[config.mk]
export PLATFORM = asap7
export DESIGN_NAME = msk_phase_gen
export DESIGN_NICKNAME = d
export VERILOG_FILES = /design/src/rtl/msk_pkg.sv /design/src/rtl/msk_sincos_lut.sv /design/src/rtl/msk_phase_gen.sv
export SDC_FILE = /design/constraint.sdc
export NUM_CORES = 1
export LEC_CHECK = 0
export ABC_AREA = 1
export BUFFER_PORTS_ARGS = -buffer_cell BUFx2_ASAP7_75t_R
export CAP_MARGIN = 30
export CORE_MARGIN = 1.2
export CORE_UTILIZATION = 45
export CORNER = TC
export DETAILED_ROUTE_END_ITERATION = 8
export GPL_ROUTABILITY_DRIVEN = 0
export PLACE_DENSITY = 0.68
export SLEW_MARGIN = 20
export SYNTH_ARGS = -nofsm -noshare
export SYNTH_HDL_FRONTEND = slang
export SYNTH_SLANG_ARGS = --single-unit
[constraint.sdc]
# times in ps, capacitances in fF
create_clock -name clk_msk_in -period 891 [get_ports clk_msk_in]
set_input_delay 44.55 -clock clk_msk_in [delete_from_list [all_inputs] [get_ports clk_msk_in]]
set_output_delay 44.55 -clock clk_msk_in [all_outputs]
set_load 5 [all_outputs]
[src/rtl/msk_pkg.sv]
// Shared defaults and wave-table helpers for the MSK phase generator.
package msk_pkg;

    localparam int DEF_DATA_W    = 16;
    localparam int DEF_ACC_W     = 26;
    localparam int DEF_LUT_AW    = 8;
    localparam int DEF_ALIGN_DLY = 10;
    localparam int DEF_AHEAD_DLY = 5;
    localparam int NCO_LAT       = 3;

    localparam longint HALF_PI_Q30 = 64'sd1686629713;

    function automatic int tbl_peak(input int dw);
        return (1 << (dw - 1)) - 1;
    endfunction

    // round(peak * sin(pi/2 * k / 2^aw)), Taylor series in Q30 fixed point
    function automatic int quarter_sin(input int k, input int aw, input int dw);
        longint x;
        longint x2;
        longint term;
        longint acc;
        longint v;
        longint pk;
        pk   = longint'(tbl_peak(dw));
        x    = (HALF_PI_Q30 * longint'(k)) >>> aw;
        x2   = (x * x) >>> 30;
        term = x;
        acc  = x;
        for (int n = 1; n <= 8; n++) begin
            term = -((term * x2) >>> 30) / longint'(2 * n * (2 * n + 1));
            acc  = acc + term;
        end
        v = (acc * pk + (64'sd1 <<< 29)) >>> 30;
        if (v < 0) v = 0;
        if (v > pk) v = pk;
        return int'(v);
    endfunction

endpackage

[src/rtl/msk_sincos_lut.sv]
// Quarter-wave sine table with quadrant fold; phase in, cos/sin out after 2 clocks.
module msk_sincos_lut
    import msk_pkg::*;
#(
    parameter int DATA_W = DEF_DATA_W,
    parameter int LUT_AW = DEF_LUT_AW
) (
    input  logic                     clk,
    input  logic                     rst,
    input  logic [LUT_AW+1:0]        phase_in,
    output logic signed [DATA_W-1:0] cos_out,
    output logic signed [DATA_W-1:0] sin_out
);

    localparam int N = 2 ** LUT_AW;
    localparam logic [DATA_W-1:0] PEAK = DATA_W'(tbl_peak(DATA_W));

    logic [DATA_W-1:0] rom [N];

    for (genvar k = 0; k < N; k++) begin : g_rom
        localparam logic [DATA_W-1:0] ENTRY =
            DATA_W'(quarter_sin(k, LUT_AW, DATA_W));
        assign rom[k] = ENTRY;
    end

    logic [1:0]        quad_s;
    logic [1:0]        quad_c;
    logic [LUT_AW-1:0] addr;
    logic [LUT_AW-1:0] mirr;
    logic [DATA_W-1:0] fwd;
    logic [DATA_W-1:0] rev;

    logic [DATA_W-1:0] mag_s_q, mag_s_d;
    logic [DATA_W-1:0] mag_c_q, mag_c_d;
    logic              neg_s_q, neg_s_d;
    logic              neg_c_q, neg_c_d;
    logic signed [DATA_W-1:0] sin_q, sin_d;
    logic signed [DATA_W-1:0] cos_q, cos_d;

    assign quad_s = phase_in[LUT_AW+1:LUT_AW];
    assign quad_c = quad_s + 2'd1;
    assign addr   = phase_in[LUT_AW-1:0];
    assign mirr   = -addr;
    assign fwd    = rom[addr];
    // Mirrored address 0 lands on the quarter point, one past the table end
    assign rev    = (addr == '0) ? PEAK : rom[mirr];

    always_comb begin
        mag_s_d = quad_s[0] ? rev : fwd;
        mag_c_d = quad_c[0] ? rev : fwd;
        neg_s_d = quad_s[1];
        neg_c_d = quad_c[1];
        sin_d   = neg_s_q ? -$signed(mag_s_q) : $signed(mag_s_q);
        cos_d   = neg_c_q ? -$signed(mag_c_q) : $signed(mag_c_q);
    end

    always_ff @(posedge clk or posedge rst) begin
        if (rst) begin
            mag_s_q <= '0;
            mag_c_q <= '0;
            neg_s_q <= 1'b0;
            neg_c_q <= 1'b0;
            sin_q   <= '0;
            cos_q   <= '0;
        end else begin
            mag_s_q <= mag_s_d;
            mag_c_q <= mag_c_d;
            neg_s_q <= neg_s_d;
            neg_c_q <= neg_c_d;
            sin_q   <= sin_d;
            cos_q   <= cos_d;
        end
    end

    assign sin_out = sin_q;
    assign cos_out = cos_q;

endmodule

[src/rtl/msk_phase_gen.sv]
// MSK burst phase generator: aligned pulse/IQ delay lines, NCO, weighting, pulse count.
module msk_phase_gen
    import msk_pkg::*;
#(
    parameter int DATA_W    = DEF_DATA_W,
    parameter int ACC_W     = DEF_ACC_W,
    parameter int LUT_AW    = DEF_LUT_AW,
    parameter int ALIGN_DLY = DEF_ALIGN_DLY,
    parameter int AHEAD_DLY = DEF_AHEAD_DLY
) (
    input  logic                     clk_msk_in,
    input  logic                     logic_rst_in,
    input  logic                     phase_pulse_in,
    input  logic                     phase_i_in,
    input  logic                     phase_q_in,
    input  logic [ACC_W-1:0]         freq_word_in,
    input  logic                     freq_we_in,
    output logic                     phase_vaild_ahead,
    output logic                     phase_vaild_out,
    output logic signed [DATA_W-1:0] phase_cos_out,
    output logic signed [DATA_W-1:0] phase_sin_out,
    output logic [15:0]              pulse_cnt_out
);

    localparam int PW = LUT_AW + 2;

    logic                 blk_q, blk_d;
    logic                 pulse_eff;
    logic [ALIGN_DLY:1]   pdly_q, pdly_d;
    logic [ALIGN_DLY:1]   idly_q, idly_d;
    logic [ALIGN_DLY:1]   qdly_q, qdly_d;
    logic [ALIGN_DLY:0]   pulse_dly;
    logic                 nco_en;
    logic                 inc_load;
    logic [ACC_W-1:0]     pend_q, pend_d;
    logic [ACC_W-1:0]     act_q, act_d;
    logic [ACC_W-1:0]     acc_q, acc_d;
    logic signed [DATA_W-1:0] lut_cos, lut_sin;
    logic signed [DATA_W-1:0] cos_w, sin_w;
    logic signed [DATA_W-1:0] cos_q, cos_d;
    logic signed [DATA_W-1:0] sin_q, sin_d;
    logic                 vld_q, vld_d;
    logic [15:0]          cnt_q, cnt_d;

    // After reset the gate stays shut until the pulse input is seen low
    assign pulse_eff = phase_pulse_in & ~blk_q;
    assign pulse_dly = {pdly_q, pulse_eff};
    assign nco_en    = pulse_dly[ALIGN_DLY-NCO_LAT];
    assign inc_load  = nco_en & ~pulse_dly[ALIGN_DLY-NCO_LAT+1];

    always_comb begin
        blk_d  = blk_q & phase_pulse_in;
        pdly_d = {pdly_q[ALIGN_DLY-1:1], pulse_eff};
        idly_d = {idly_q[ALIGN_DLY-1:1], phase_i_in};
        qdly_d = {qdly_q[ALIGN_DLY-1:1], phase_q_in};
        pend_d = freq_we_in ? freq_word_in : pend_q;
        act_d  = act_q;
        if (inc_load) begin
            act_d = freq_we_in ? freq_word_in : pend_q;
        end
        // Load cycle parks the accumulator at 0 so phase 0 is the first sample
        acc_d  = (nco_en && !inc_load) ? acc_q + act_q : '0;
        cos_w  = idly_q[ALIGN_DLY] ? lut_cos : -lut_cos;
        sin_w  = qdly_q[ALIGN_DLY] ? lut_sin : -lut_sin;
        vld_d  = pdly_q[ALIGN_DLY];
        cos_d  = vld_d ? cos_w : '0;
        sin_d  = vld_d ? sin_w : '0;
        cnt_d  = (vld_q && !vld_d) ? cnt_q + 16'd1 : cnt_q;
    end

    always_ff @(posedge clk_msk_in or posedge logic_rst_in) begin
        if (logic_rst_in) begin
            blk_q  <= 1'b1;
            pdly_q <= '0;
            idly_q <= '0;
            qdly_q <= '0;
            pend_q <= '0;
            act_q  <= '0;
            acc_q  <= '0;
            cos_q  <= '0;
            sin_q  <= '0;
            vld_q  <= 1'b0;
            cnt_q  <= '0;
        end else begin
            blk_q  <= blk_d;
            pdly_q <= pdly_d;
            idly_q <= idly_d;
            qdly_q <= qdly_d;
            pend_q <= pend_d;
            act_q  <= act_d;
            acc_q  <= acc_d;
            cos_q  <= cos_d;
            sin_q  <= sin_d;
            vld_q  <= vld_d;
            cnt_q  <= cnt_d;
        end
    end

    msk_sincos_lut #(
        .DATA_W (DATA_W),
        .LUT_AW (LUT_AW)
    ) u_lut (
        .clk      (clk_msk_in),
        .rst      (logic_rst_in),
        .phase_in (acc_q[ACC_W-1 -: PW]),
        .cos_out  (lut_cos),
        .sin_out  (lut_sin)
    );

    assign phase_vaild_ahead = pulse_dly[AHEAD_DLY];
    assign phase_vaild_out   = vld_q;
    assign phase_cos_out     = cos_q;
    assign phase_sin_out     = sin_q;
    assign pulse_cnt_out     = cnt_q;

endmodule

==> results of run 1 <==
==> flip-flops by register name, indices dropped and copies added, names as in the netlist, 10 cells and up <==
name	cells
qdly_q	10
act_q	26
phase_cos_out	16
pend_q	26
u_lut.mag_c_q	15
phase_sin_out	16
u_lut.sin_out	16
u_lut.cos_out	16
u_lut.mag_s_q	15
pdly_q	10
pulse_cnt_out	16
idly_q	10
acc_q	26
==> placed cells by master (no fill, tap or decap), drive strengths merged, types with 3 or more instances in the layout <==
cell type,synthesis,layout
OR3,37,37
DFFASRHQN,222,222
OA211,3,3
XNOR2,16,16
INV,253,254
NAND3,38,38
AND4,6,6
NAND2,302,302
XOR2,61,61
TIEHI,1,222
OA21,82,82
OAI21,265,265
AOI21,262,262
NOR3,17,17
OR2,12,12
AOI211,18,18
AND2,93,93
AO21,197,197
BUF,130,190
AND3,65,65
NOR2,315,315
AOI22,8,8
==> cells by family (layout without fill, tap and decap cells) <==
family                   after synthesis  in the layout
adder cells (fa/ha/maj)                3              3
AO/OA/AOI/OAI                        843            843
other                                  1            222
flip-flops                           222            222
XOR/XNOR                              77             77
buffers and inverters                383            445
AND/OR/NAND/NOR                      889            889
==> worst register-to-register path, stage delays in order (launching register included) <==
cell and delay, ps:
DFFASRHQNx1 124, BUFx6f 61, NAND2x2 62, NOR3x1 56, NOR2x2 92, BUFx10 78
AND2x2 59, NOR2x1 18, INVx1 23, OAI21x1 14, AOI21x1 15, OAI21x1 17
AOI21x1 19
==> metal layers <==
metal	vias to the layer above	share of wire [%]	GRT usage, %
M7	-	0.27	0.312
M6	8	0.11	0.109
M5	14	5.0	3.74
M4	368	17	6.27
M3	2191	46	24.0
M2	12909	32	27.4
M1	8264	-	-
==> report_power, final <==
part	leakage (nW)	switching, mW	internal [mW]
Combinational	188	0.515	0.294
Clock	7.93	0.102	0.118
Sequential	37.3	0.0635	0.326
Total	234	0.680	0.738
==> path summary, 6_finish.rpt <==
path | slack [ps] | endpoint | cells past startpoint | startpoint
worst min-delay path | 6 | pend_q[24] | 3 | freq_word_in[24]
worst max-delay path | 225 | u_lut.mag_s_q[11] | 12 | acc_q[19]
worst max register to register | 225 | u_lut.mag_s_q[11] | 12 | acc_q[19]
min in group asynchronous | 12 | phase_cos_out[9] | 4 | logic_rst_in
worst min register to register | 38 | pdly_q[10] | 1 | pdly_q[9]
max in group asynchronous | 706 | acc_q[12] | 6 | logic_rst_in
==> layout make-up <==
class | count | area [µm²]
well taps | 236 | 6.88
tie cells | 222 | 9.71
inverters | 253 | 11.3
multi-input cells | 1812 | 189
clock inverters | 2 | 0.423
repair buffers | 169 | 14.3
fillers | 3337 | 328
flip-flops and latches | 222 | 84.2
clock buffers | 21 | 5.04
==> through the flow <==
step / std cells / power (mW) / instance area (µm²) / hold slack, ps / util (%)
after floorplan: 2639 / 1.07 / 305 / 34.2 / -
after global placement: 2854 / 1.17 / 310 / 47.1 / 47.8
after detailed placement: 2854 / 1.18 / 310 / 47.2 / 47.8
after CTS: 2933 / 1.40 / 319 / 0.622 / 49.2
after global routing: 2937 / 1.46 / 321 / 1.33 / 49.5
final: 2937 / 1.42 / 321 / 6.03 / 49.5
==> metrics, run 1 <==
grt ovf 0; hpwl dp 6410 µm; post-synth top area share 28.5%; DRT Pass-1 Iters 4; H-Tree Depth 1; CP cell instances BUFx6f -> NAND2x2 -> NOR3x1 -> NOR2x2 -> BUFx10 -> AND2x2 -> NOR2x1 -> INVx1 -> OAI21x1 -> AOI21x1 -> OAI21x1 -> AOI21x1; row count 94; Reg clk slew, reported paths 17 ps; Max Cap Viol 0; CP delay by family, top simple AND/OR/NAND/NOR gates; Syn Area/Cell 0.122 µm²; Nets approximately 2700; Yosys top cell by area DFFASRHQNx1; clk sinks about 220; Synth Register Bits between 200 and 250; # resized after CTS 0; top_reg_cell synth DFFASRHQNx1; fin worst setup slack 225 ps; share of cells above drive strength 1 18.0%; setup TNS 0 ps; CTS tree built; die footprint 784 µm²; final wirelength 8420 µm; Tcrit/Tclk final 74.8%; Post-CTS Repair Setup Buffers 0; Die Y 28.0 µm; WP buf/inv 3; drt via density 8.09; Crit path largest cell delay 124 ps; pwr dens 4420 nW/µm²; Slew HR 25.8%; synthesis warning total 1; static leakage 234 nW; Horiz. Die Dim 28.0 µm; DRC viols 0; hold_buf cts 56; Initial Util 45.5%; area share of xor/xnor cells in the synthesized design under 10%; RSZ-0062 raised after global routing no; Area contributors post-synth DFFASRHQNx1 (29%), OAI21x1 (10%), AOI21x1 (10%); Post-synth ARST share between 90% and 100%; status finished, final reports clean; count leader, synth NOR2x1; Skew-Pair Late Insertion Delay 83 ps; CTS root buffer BUFx8; max-slew violations 0; Post-synth top cells NOR2x1 (313), NAND2x1 (291), OAI21x1 (265); final hold violations 0; CP startpoint kind flop; WP data arrival 720 ps; CP Class reg -> reg; adder-cell share of the synthesized area 0.183%; # IOs just over 80; n_diodes 0; Final setup viols 0; worst slew pin tran 238 ps; post-DR wirelength/cell around 2.9 µm; Max Root-Sink Buffers 3; simple-gate share of the synthesized area roughly 28%; WP data required 945 ps; Setup WS pre-CTS 247 ps; total CTS buffers 14; Final min period about 670 ps; Gate Count Post-Synth between 2000 and 2500; register area share after synthesis 28.5%; Slowest cell on crit path DFFASRHQNx1; DRT antenna net count 0; clock skew 8.24 ps; vias in the first global route roughly 21000; post-synthesis cell type count 41; via count ~24000; # port buffers 81; mapped cell area between 200 and 300 µm²; Area Overhead vs Synth 8.74%; WL M4 1440 µm; largest family of logic cells by synthesized area compound AO/OA/AOI/OAI gates; wire length on M3 3860 µm; drt initial violations 470; Hold Path Class in -> reg; All-Layer GR Usage 12.5%; maximum vdd drop around 0.0022 V; CP max FO 41; pin count of the biggest net entering global routing 171; Setup crit end kind flop; Core ar. 648 µm²; FMAX 1.50 GHz; post-synthesis compound-gate area fraction 31.6%; sum of routed wire segments on M2 2660 µm; first-pass GRT wire length between 10000 and 15000 µm
Power figures use the tool's default switching activity.
==> inputs of run 2 (changes only) <==
ABC_AREA = 0   (was 1)
PLACE_DENSITY = 0.65   (was 0.68)
clock period = 650 ps   (was 891 ps; I/O delays follow)
==> run 2 against run 1 <==
  * Largest cell class unchanged
  * Die area decreased by 0.98%
  * Critical path depth fell by 3
  * Clock skew increased by 1.1 ps
  * Worst hold slack got worse by 2.2 ps
  * Sequential share of layout area is 0.58 points higher
  * Highest routed layer unchanged
  * Worst setup slack got worse by 130 ps
  * Final area shrank 2.2%
  * Critical endpoint is now u_lut.mag_c_q[2]
  * Core utilization is 0.23 points lower
  * Count of clock-buffer cells in the layout is 2 lower
  * Non-clock buffer count is 36 higher
  * Wire length rose by 10%
==> metrics, run 2 <==
status finished, final reports clean; crit path launch acc_q[18]; Core ar. 637 µm²; FF-to-FF End u_lut.mag_c_q[2]; Setup crit end kind flop; n_diodes 0; CP max FO 88; FMAX 1.80 GHz; maximum vdd drop 0.00327 V; WP data required 725 ps; most frequent cells in the layout AO21x1 (332), DFFASRHQNx1 (222), TIEHIx1 (222), OA21x2 (209), BUFx2 (154); Post-synth top cells AO21x1 (332), BUFx2 (227), DFFASRHQNx1 (222); grt ovf 0; Area Overhead vs Synth 7.56%; static leakage 236 nW; count leader, synth AO21x1; CTS root buffer BUFx8; DRT Pass-1 Iters 5; sum of routed wire segments on M2 between 2000 and 3000 µm; row count 93; post-synth top area share ~29%; post-DR wirelength/cell around 3.4 µm; Post-synth ARST share 100%; drt initial violations approximately 1100; final hold violations 0; # IOs 82; final wirelength 9280 µm; Final min period 554 ps; post-synthesis cell type count 45; CP Class reg -> reg; share of cells above drive strength 1 36.0%; Yosys top cell by area DFFASRHQNx1; # resized after CTS 0; WL M4 ~1700 µm; Initial Util 45.8%; total CTS buffers 14; pin count of the biggest net entering global routing 113; DRT antenna net count 0; RSZ-0062 raised after global routing no; WP data arrival 629 ps; DRC viols 0; H-Tree Depth 1; via count 25109; Horiz. Die Dim 27.9 µm; Final Core Density 49.2%; Slowest cell on crit path DFFASRHQNx1; wire length on M3 between 4000 and 5000 µm; clock skew 9.34 ps; WP buf/inv 1; clk sinks 222; top_reg_cell synth DFFASRHQNx1; Slew HR 20.2%; Nets 2539; pwr dens 9050 nW/µm²; CP cell instances BUFx10 -> AND2x2 -> NAND2x1 -> AO21x1 -> OA211x2 -> OAI21x1 -> OR4x1 -> OA211x2 -> AO21x1; mapped cell area ~290 µm²; CP startpoint kind flop; first-pass GRT wire length ~13000 µm; hpwl dp approximately 6200 µm; Area contributors post-synth DFFASRHQNx1 (29%), AO21x1 (10%), OA21x2 (7.3%); setup TNS 0 ps; WP depth 9; Reg clk slew, reported paths ~19 ps; All-Layer GR Usage between 10 and 15%; Hold Path Class in -> reg; fill count about 3200; die footprint 776 µm²; Gate Count Post-Synth 2293; synthesis warning total 1; Syn Area/Cell 0.127 µm²; end of the critical path u_lut.mag_c_q[2]; drt via density between 9 and 10; worst slew pin tran 255 ps; max-slew violations 0; Post-CTS Repair Setup Buffers 0; R2R setup slack 96 ps; Final setup viols 0; Die Y 27.9 µm; # port buffers 81; register area share after synthesis 28.8%; vias in the first global route 21852; Crit path largest cell delay 97 ps; Tcrit/Tclk final 85.3%; Skew-Pair Late Insertion Delay roughly 85 ps; Largest regs acc_q x26, act_q x26, pend_q x26; Max Cap Viol 0; Worst R2R Path Depth 9; CP delay by family, top simple AND/OR/NAND/NOR gates; most common cell after layout, fill and taps aside AO21x1; reg-to-reg critical path startpoint acc_q[18]; Max Root-Sink Buffers 3; Synth Register Bits 222; CTS tree built
==> run 2: changes by cell type after synthesis, moves of 52 or more <==
cell and change:
AOI21x1 -230, NOR2x1 -222, OAI21x1 -193, NAND2x1 -163, BUFx2 +142, INVx1 -139
AO21x1 +135, OA21x2 +127, OA211x2 +71, AO221x1 +68, XNOR2x2 +52
==> run 2: metal layers <==
layer,global-route usage (%),vias to the layer above,share of wire (%)
M1,-,8456,-
M6,0.327,6,0.39
M7,0.318,-,0.25
M3,27.0,2822,46
M5,5.04,40,6.6
M2,28.1,13209,28
M4,7.66,576,19
==> run 2: power breakdown <==
| group | internal (mW) | switching (mW) |
|---|---|---|
| combinational | 0.907 | 1.02 |
| sequential | 0.492 | 0.108 |
| clock | 0.167 | 0.141 |
==> run 2: through the flow <==
| step | total power, mW | setup slack (ps) | hold slack (ps) | cells | area (µm²) |
|---|---|---|---|---|---|
| detailed placement | 2.47 | 159 | 38.1 | 2650 | 303 |
| global route | 2.89 | 109 | 0.835 | 2745 | 314 |
| global placement | 2.46 | 160 | 38.1 | 2650 | 303 |
| CTS | 2.79 | 147 | 0.136 | 2745 | 314 |
| floorplan | 2.19 | 134 | 22.1 | 2514 | 301 |
| finish | 2.84 | 95.6 | 3.86 | 2745 | 314 |
==> run 2: timing repair <==
action                                 in CTS  in global routing
hold buffers                               72                  0
setup endpoints to repair                   0                  0
endpoints found under the hold margin     136                  0
==> run 2: worst min path at each step <==
stage	from	endpoint	slack, ps	cells past startpoint
floorplan	phase_i_in	idly_q[1]	22	0
global placement	phase_q_in	qdly_q[1]	38	1
detailed placement	phase_q_in	qdly_q[1]	38	1
CTS	freq_word_in[15]	pend_q[15]	0.1	4
global route	freq_word_in[17]	pend_q[17]	0.8	4
finish	freq_word_in[18]	pend_q[18]	4	4
==> run 2: worst register-to-register path, delay by kind of cell, from the launching register on <==
kind                   cells  stage delay (ps)
and+or+nand+nor            3              260
DFF                        1               97
buffers and inverters      1               55
AOI/OAI and AO/OA          5              131
==> run 2: cells by family after synthesis <==
kind of cell | share of synthesized area [%]
compound gates | 36.1
simple gates | 19.2
buf+inv | 7.43
flops | 28.8
xor+xnor | 6.99
fa+ha+maj | 1.40
other cells | 0.0150
==> run 2: area by class of cell <==
cell class | instances | area [µm²] | share of cell area (%)
Inverter | 110 | 5.00 | 1.59
Clock inverter | 4 | 0.437 | 0.139
Timing Repair Buffer | 205 | 16.8 | 5.34
Clock buffer | 19 | 5.06 | 1.61
Sequential cell | 222 | 84.2 | 26.8
Multi-Input combinational cell | 1730 | 186 | 59.2
Tap cell | 233 | 6.79 | 2.17
Tie cell | 222 | 9.71 | 3.09
==> inputs of run 3 (changes only) <==
--- a/config.mk
+++ b/config.mk
@@ -15,3 +15,3 @@
 export GPL_ROUTABILITY_DRIVEN = 0
-export PLACE_DENSITY = 0.65
+export PLACE_DENSITY = 0.68
 export SLEW_MARGIN = 20
==> constraint.sdc (replaced) <==
# times in ps, capacitances in fF
create_clock -name clk_msk_in -period 461 [get_ports clk_msk_in]
set_input_delay 23.05 -clock clk_msk_in [delete_from_list [all_inputs] [get_ports clk_msk_in]]
set_output_delay 23.05 -clock clk_msk_in [all_outputs]
set_load 10 [all_outputs]
==> run 3 against run 2 <==
  * The flow now finishes with violations (hold timing, setup timing)
  * Highest routed layer unchanged
  * Worst setup slack worse by 99 ps
  * Wire length up 1.7%
  * Die area unchanged
  * Final area up 4.1%
  * Sequential power up 41%
  * Sequential cell count unchanged
  * Clock power up 35%
  * Clock skew up 0.61 ps
  * Register-to-register slack worse by 99 ps
  * Worst hold slack worse by 5.6 ps
  * Critical endpoint is now u_lut.mag_s_q[7]
  * Count of clock-buffer cells in the layout down 1
==> metrics, run 3 (same netlist as run 2, synthesis figures left out) <==
status complete, but fails checks; failing checks hold timing, setup timing; crit path launch acc_q[21]; final hold violations 8; n_diodes 0; # port buffers 81; row count 93; DRT antenna net count 0; Largest regs acc_q x26, act_q x26, pend_q x26; Final min period around 460 ps; Final Power 4.18 mW; Skew-Pair Late Insertion Delay 85 ps; Crit path largest cell delay 90 ps; fin worst setup slack -2.88 ps; Register Area ~84 µm²; Post-Layout Cell Count 2872; drt via density 9.01; DRT Pass-1 Iters 6; Setup WS pre-CTS 39.4 ps; Die Y approximately 28 µm; post-DR wirelength/cell 3.29 µm; # IOs 82; multi-input logic area 186 µm²; drt initial violations between 900 and 1000; worst slew pin tran 280 ps; CTS tree built; Max Cap Viol 0; vias in the first global route 22430; CTS root buffer BUFx8; WHS -1.77 ps; FMAX 2.16 GHz; max-slew violations 0; reg-to-reg critical path startpoint acc_q[21]; static leakage 260 nW; Max Root-Sink Buffers 3; Post-DP Area ~310 µm²; H-Tree Depth 1; share of cells above drive strength 1 39.1%; pin count of the biggest net entering global routing between 100 and 150; clock skew about 10 ps; Area Overhead vs Synth 12.0%; R2R setup slack -3 ps; final wirelength approximately 9400 µm; WP data required around 530 ps; Final Core Density 51.3%; CP cell instances BUFx10 -> OA21x2 -> OR2x2 -> OA211x2 -> AO221x1 -> AO221x1 -> AO21x1 -> AO21x1; CP Class reg -> reg; Core ar. 637 µm²; Initial Util 45.8%; Horiz. Die Dim 27.9 µm; clk sinks between 200 and 250; WP data arrival about 540 ps; Worst R2R Path Depth 8; Slew HR 12.6%; most common cell after layout, fill and taps aside AO21x1; cell count after placement 2756; FF-to-FF End u_lut.mag_s_q[7]; Hold Path Class in -> async; RSZ-0062 raised after global routing no; die footprint a little under 800 µm²; CP startpoint kind flop; most frequent cells in the layout AO21x1 (332), DFFASRHQNx1 (222), TIEHIx1 (222), OA21x2 (209), BUFx2 (176); Reg clk slew, reported paths about 19 ps; Tcrit/Tclk final 101%; fill count 3176; DRC viols 0; pwr dens 12800 nW/µm²; Nets 2665; via count 25888; All-Layer GR Usage 14.0%; end of the critical path u_lut.mag_s_q[7]; total CTS buffers 14; Slowest cell on crit path DFFASRHQNx1; final instance area 327 µm²; hpwl dp between 6000 and 7000 µm; Final setup viols 3; Setup crit end kind flop; first-pass GRT wire length around 13000 µm; maximum vdd drop 0.00439 V; setup TNS -5.82 ps; grt ovf 0; CP max FO 75
run 3: cell types whose count changed in the layout (fill, tap and decap cells not counted), sizes merged:
cell  change
BUF     +125
INV       +2
run 3: metal layers:
layer / wire (µm) / GRT usage [%] / vias up
M5: 681 / 5.88 / 62
M2: 2680 / 28.4 / 13538
M7: 10 / 0.145 / -
M4: 1840 / 8.55 / 609
M6: 66 / 0.407 / 4
M1: - / - / 8709
M3: 4170 / 26.1 / 2966
run 3: cell type report:
| cell class | count | share of cell area, % |
|---|---|---|
| multi-input cells | 1730 | 56.9 |
| flip-flops and latches | 222 | 25.8 |
| repair buffers | 331 | 9.13 |
| tie cells | 222 | 2.97 |
| well taps | 233 | 2.08 |
| inverters | 110 | 1.53 |
| clock buffers | 18 | 1.41 |
| clock inverters | 6 | 0.196 |
run 3: worst min-delay path by stage:
| stage | start | to | slack [ps] |
|---|---|---|---|
| 6_report | logic_rst_in | qdly_q[8] | -2 |
| 5_1_grt | phase_i_in | idly_q[1] | 5 |
| 4_1_cts | phase_i_in | idly_q[1] | 3 |
| 3_5_place_dp | phase_i_in | idly_q[1] | 29 |
| 3_3_place_gp | phase_i_in | idly_q[1] | 29 |
| 2_1_floorplan | phase_i_in | idly_q[1] | 13 |
run 3: power by group:
| part | internal (mW) | switching, mW | total, mW |
|---|---|---|---|
| combinational | 1.37 | 1.55 | 2.92 |
| clock | 0.215 | 0.200 | 0.415 |
| sequential | 0.693 | 0.150 | 0.844 |
run 3: what timing repair did:
action	in CTS	in global routing
gates resized for setup	0	1
endpoints found under the hold margin	166	0
endpoints found under the setup margin	0	4
setup buffers	0	0
hold buffers	92	0
run 3: critical path: cells and delay by family (launching register included):
| kind | cells | cell delay, ps |
|---|---|---|
| buffers and inverters | 1 | 48 |
| and+or+nand+nor | 1 | 34 |
| DFF | 1 | 90 |
| AOI/OAI and AO/OA | 6 | 210 |
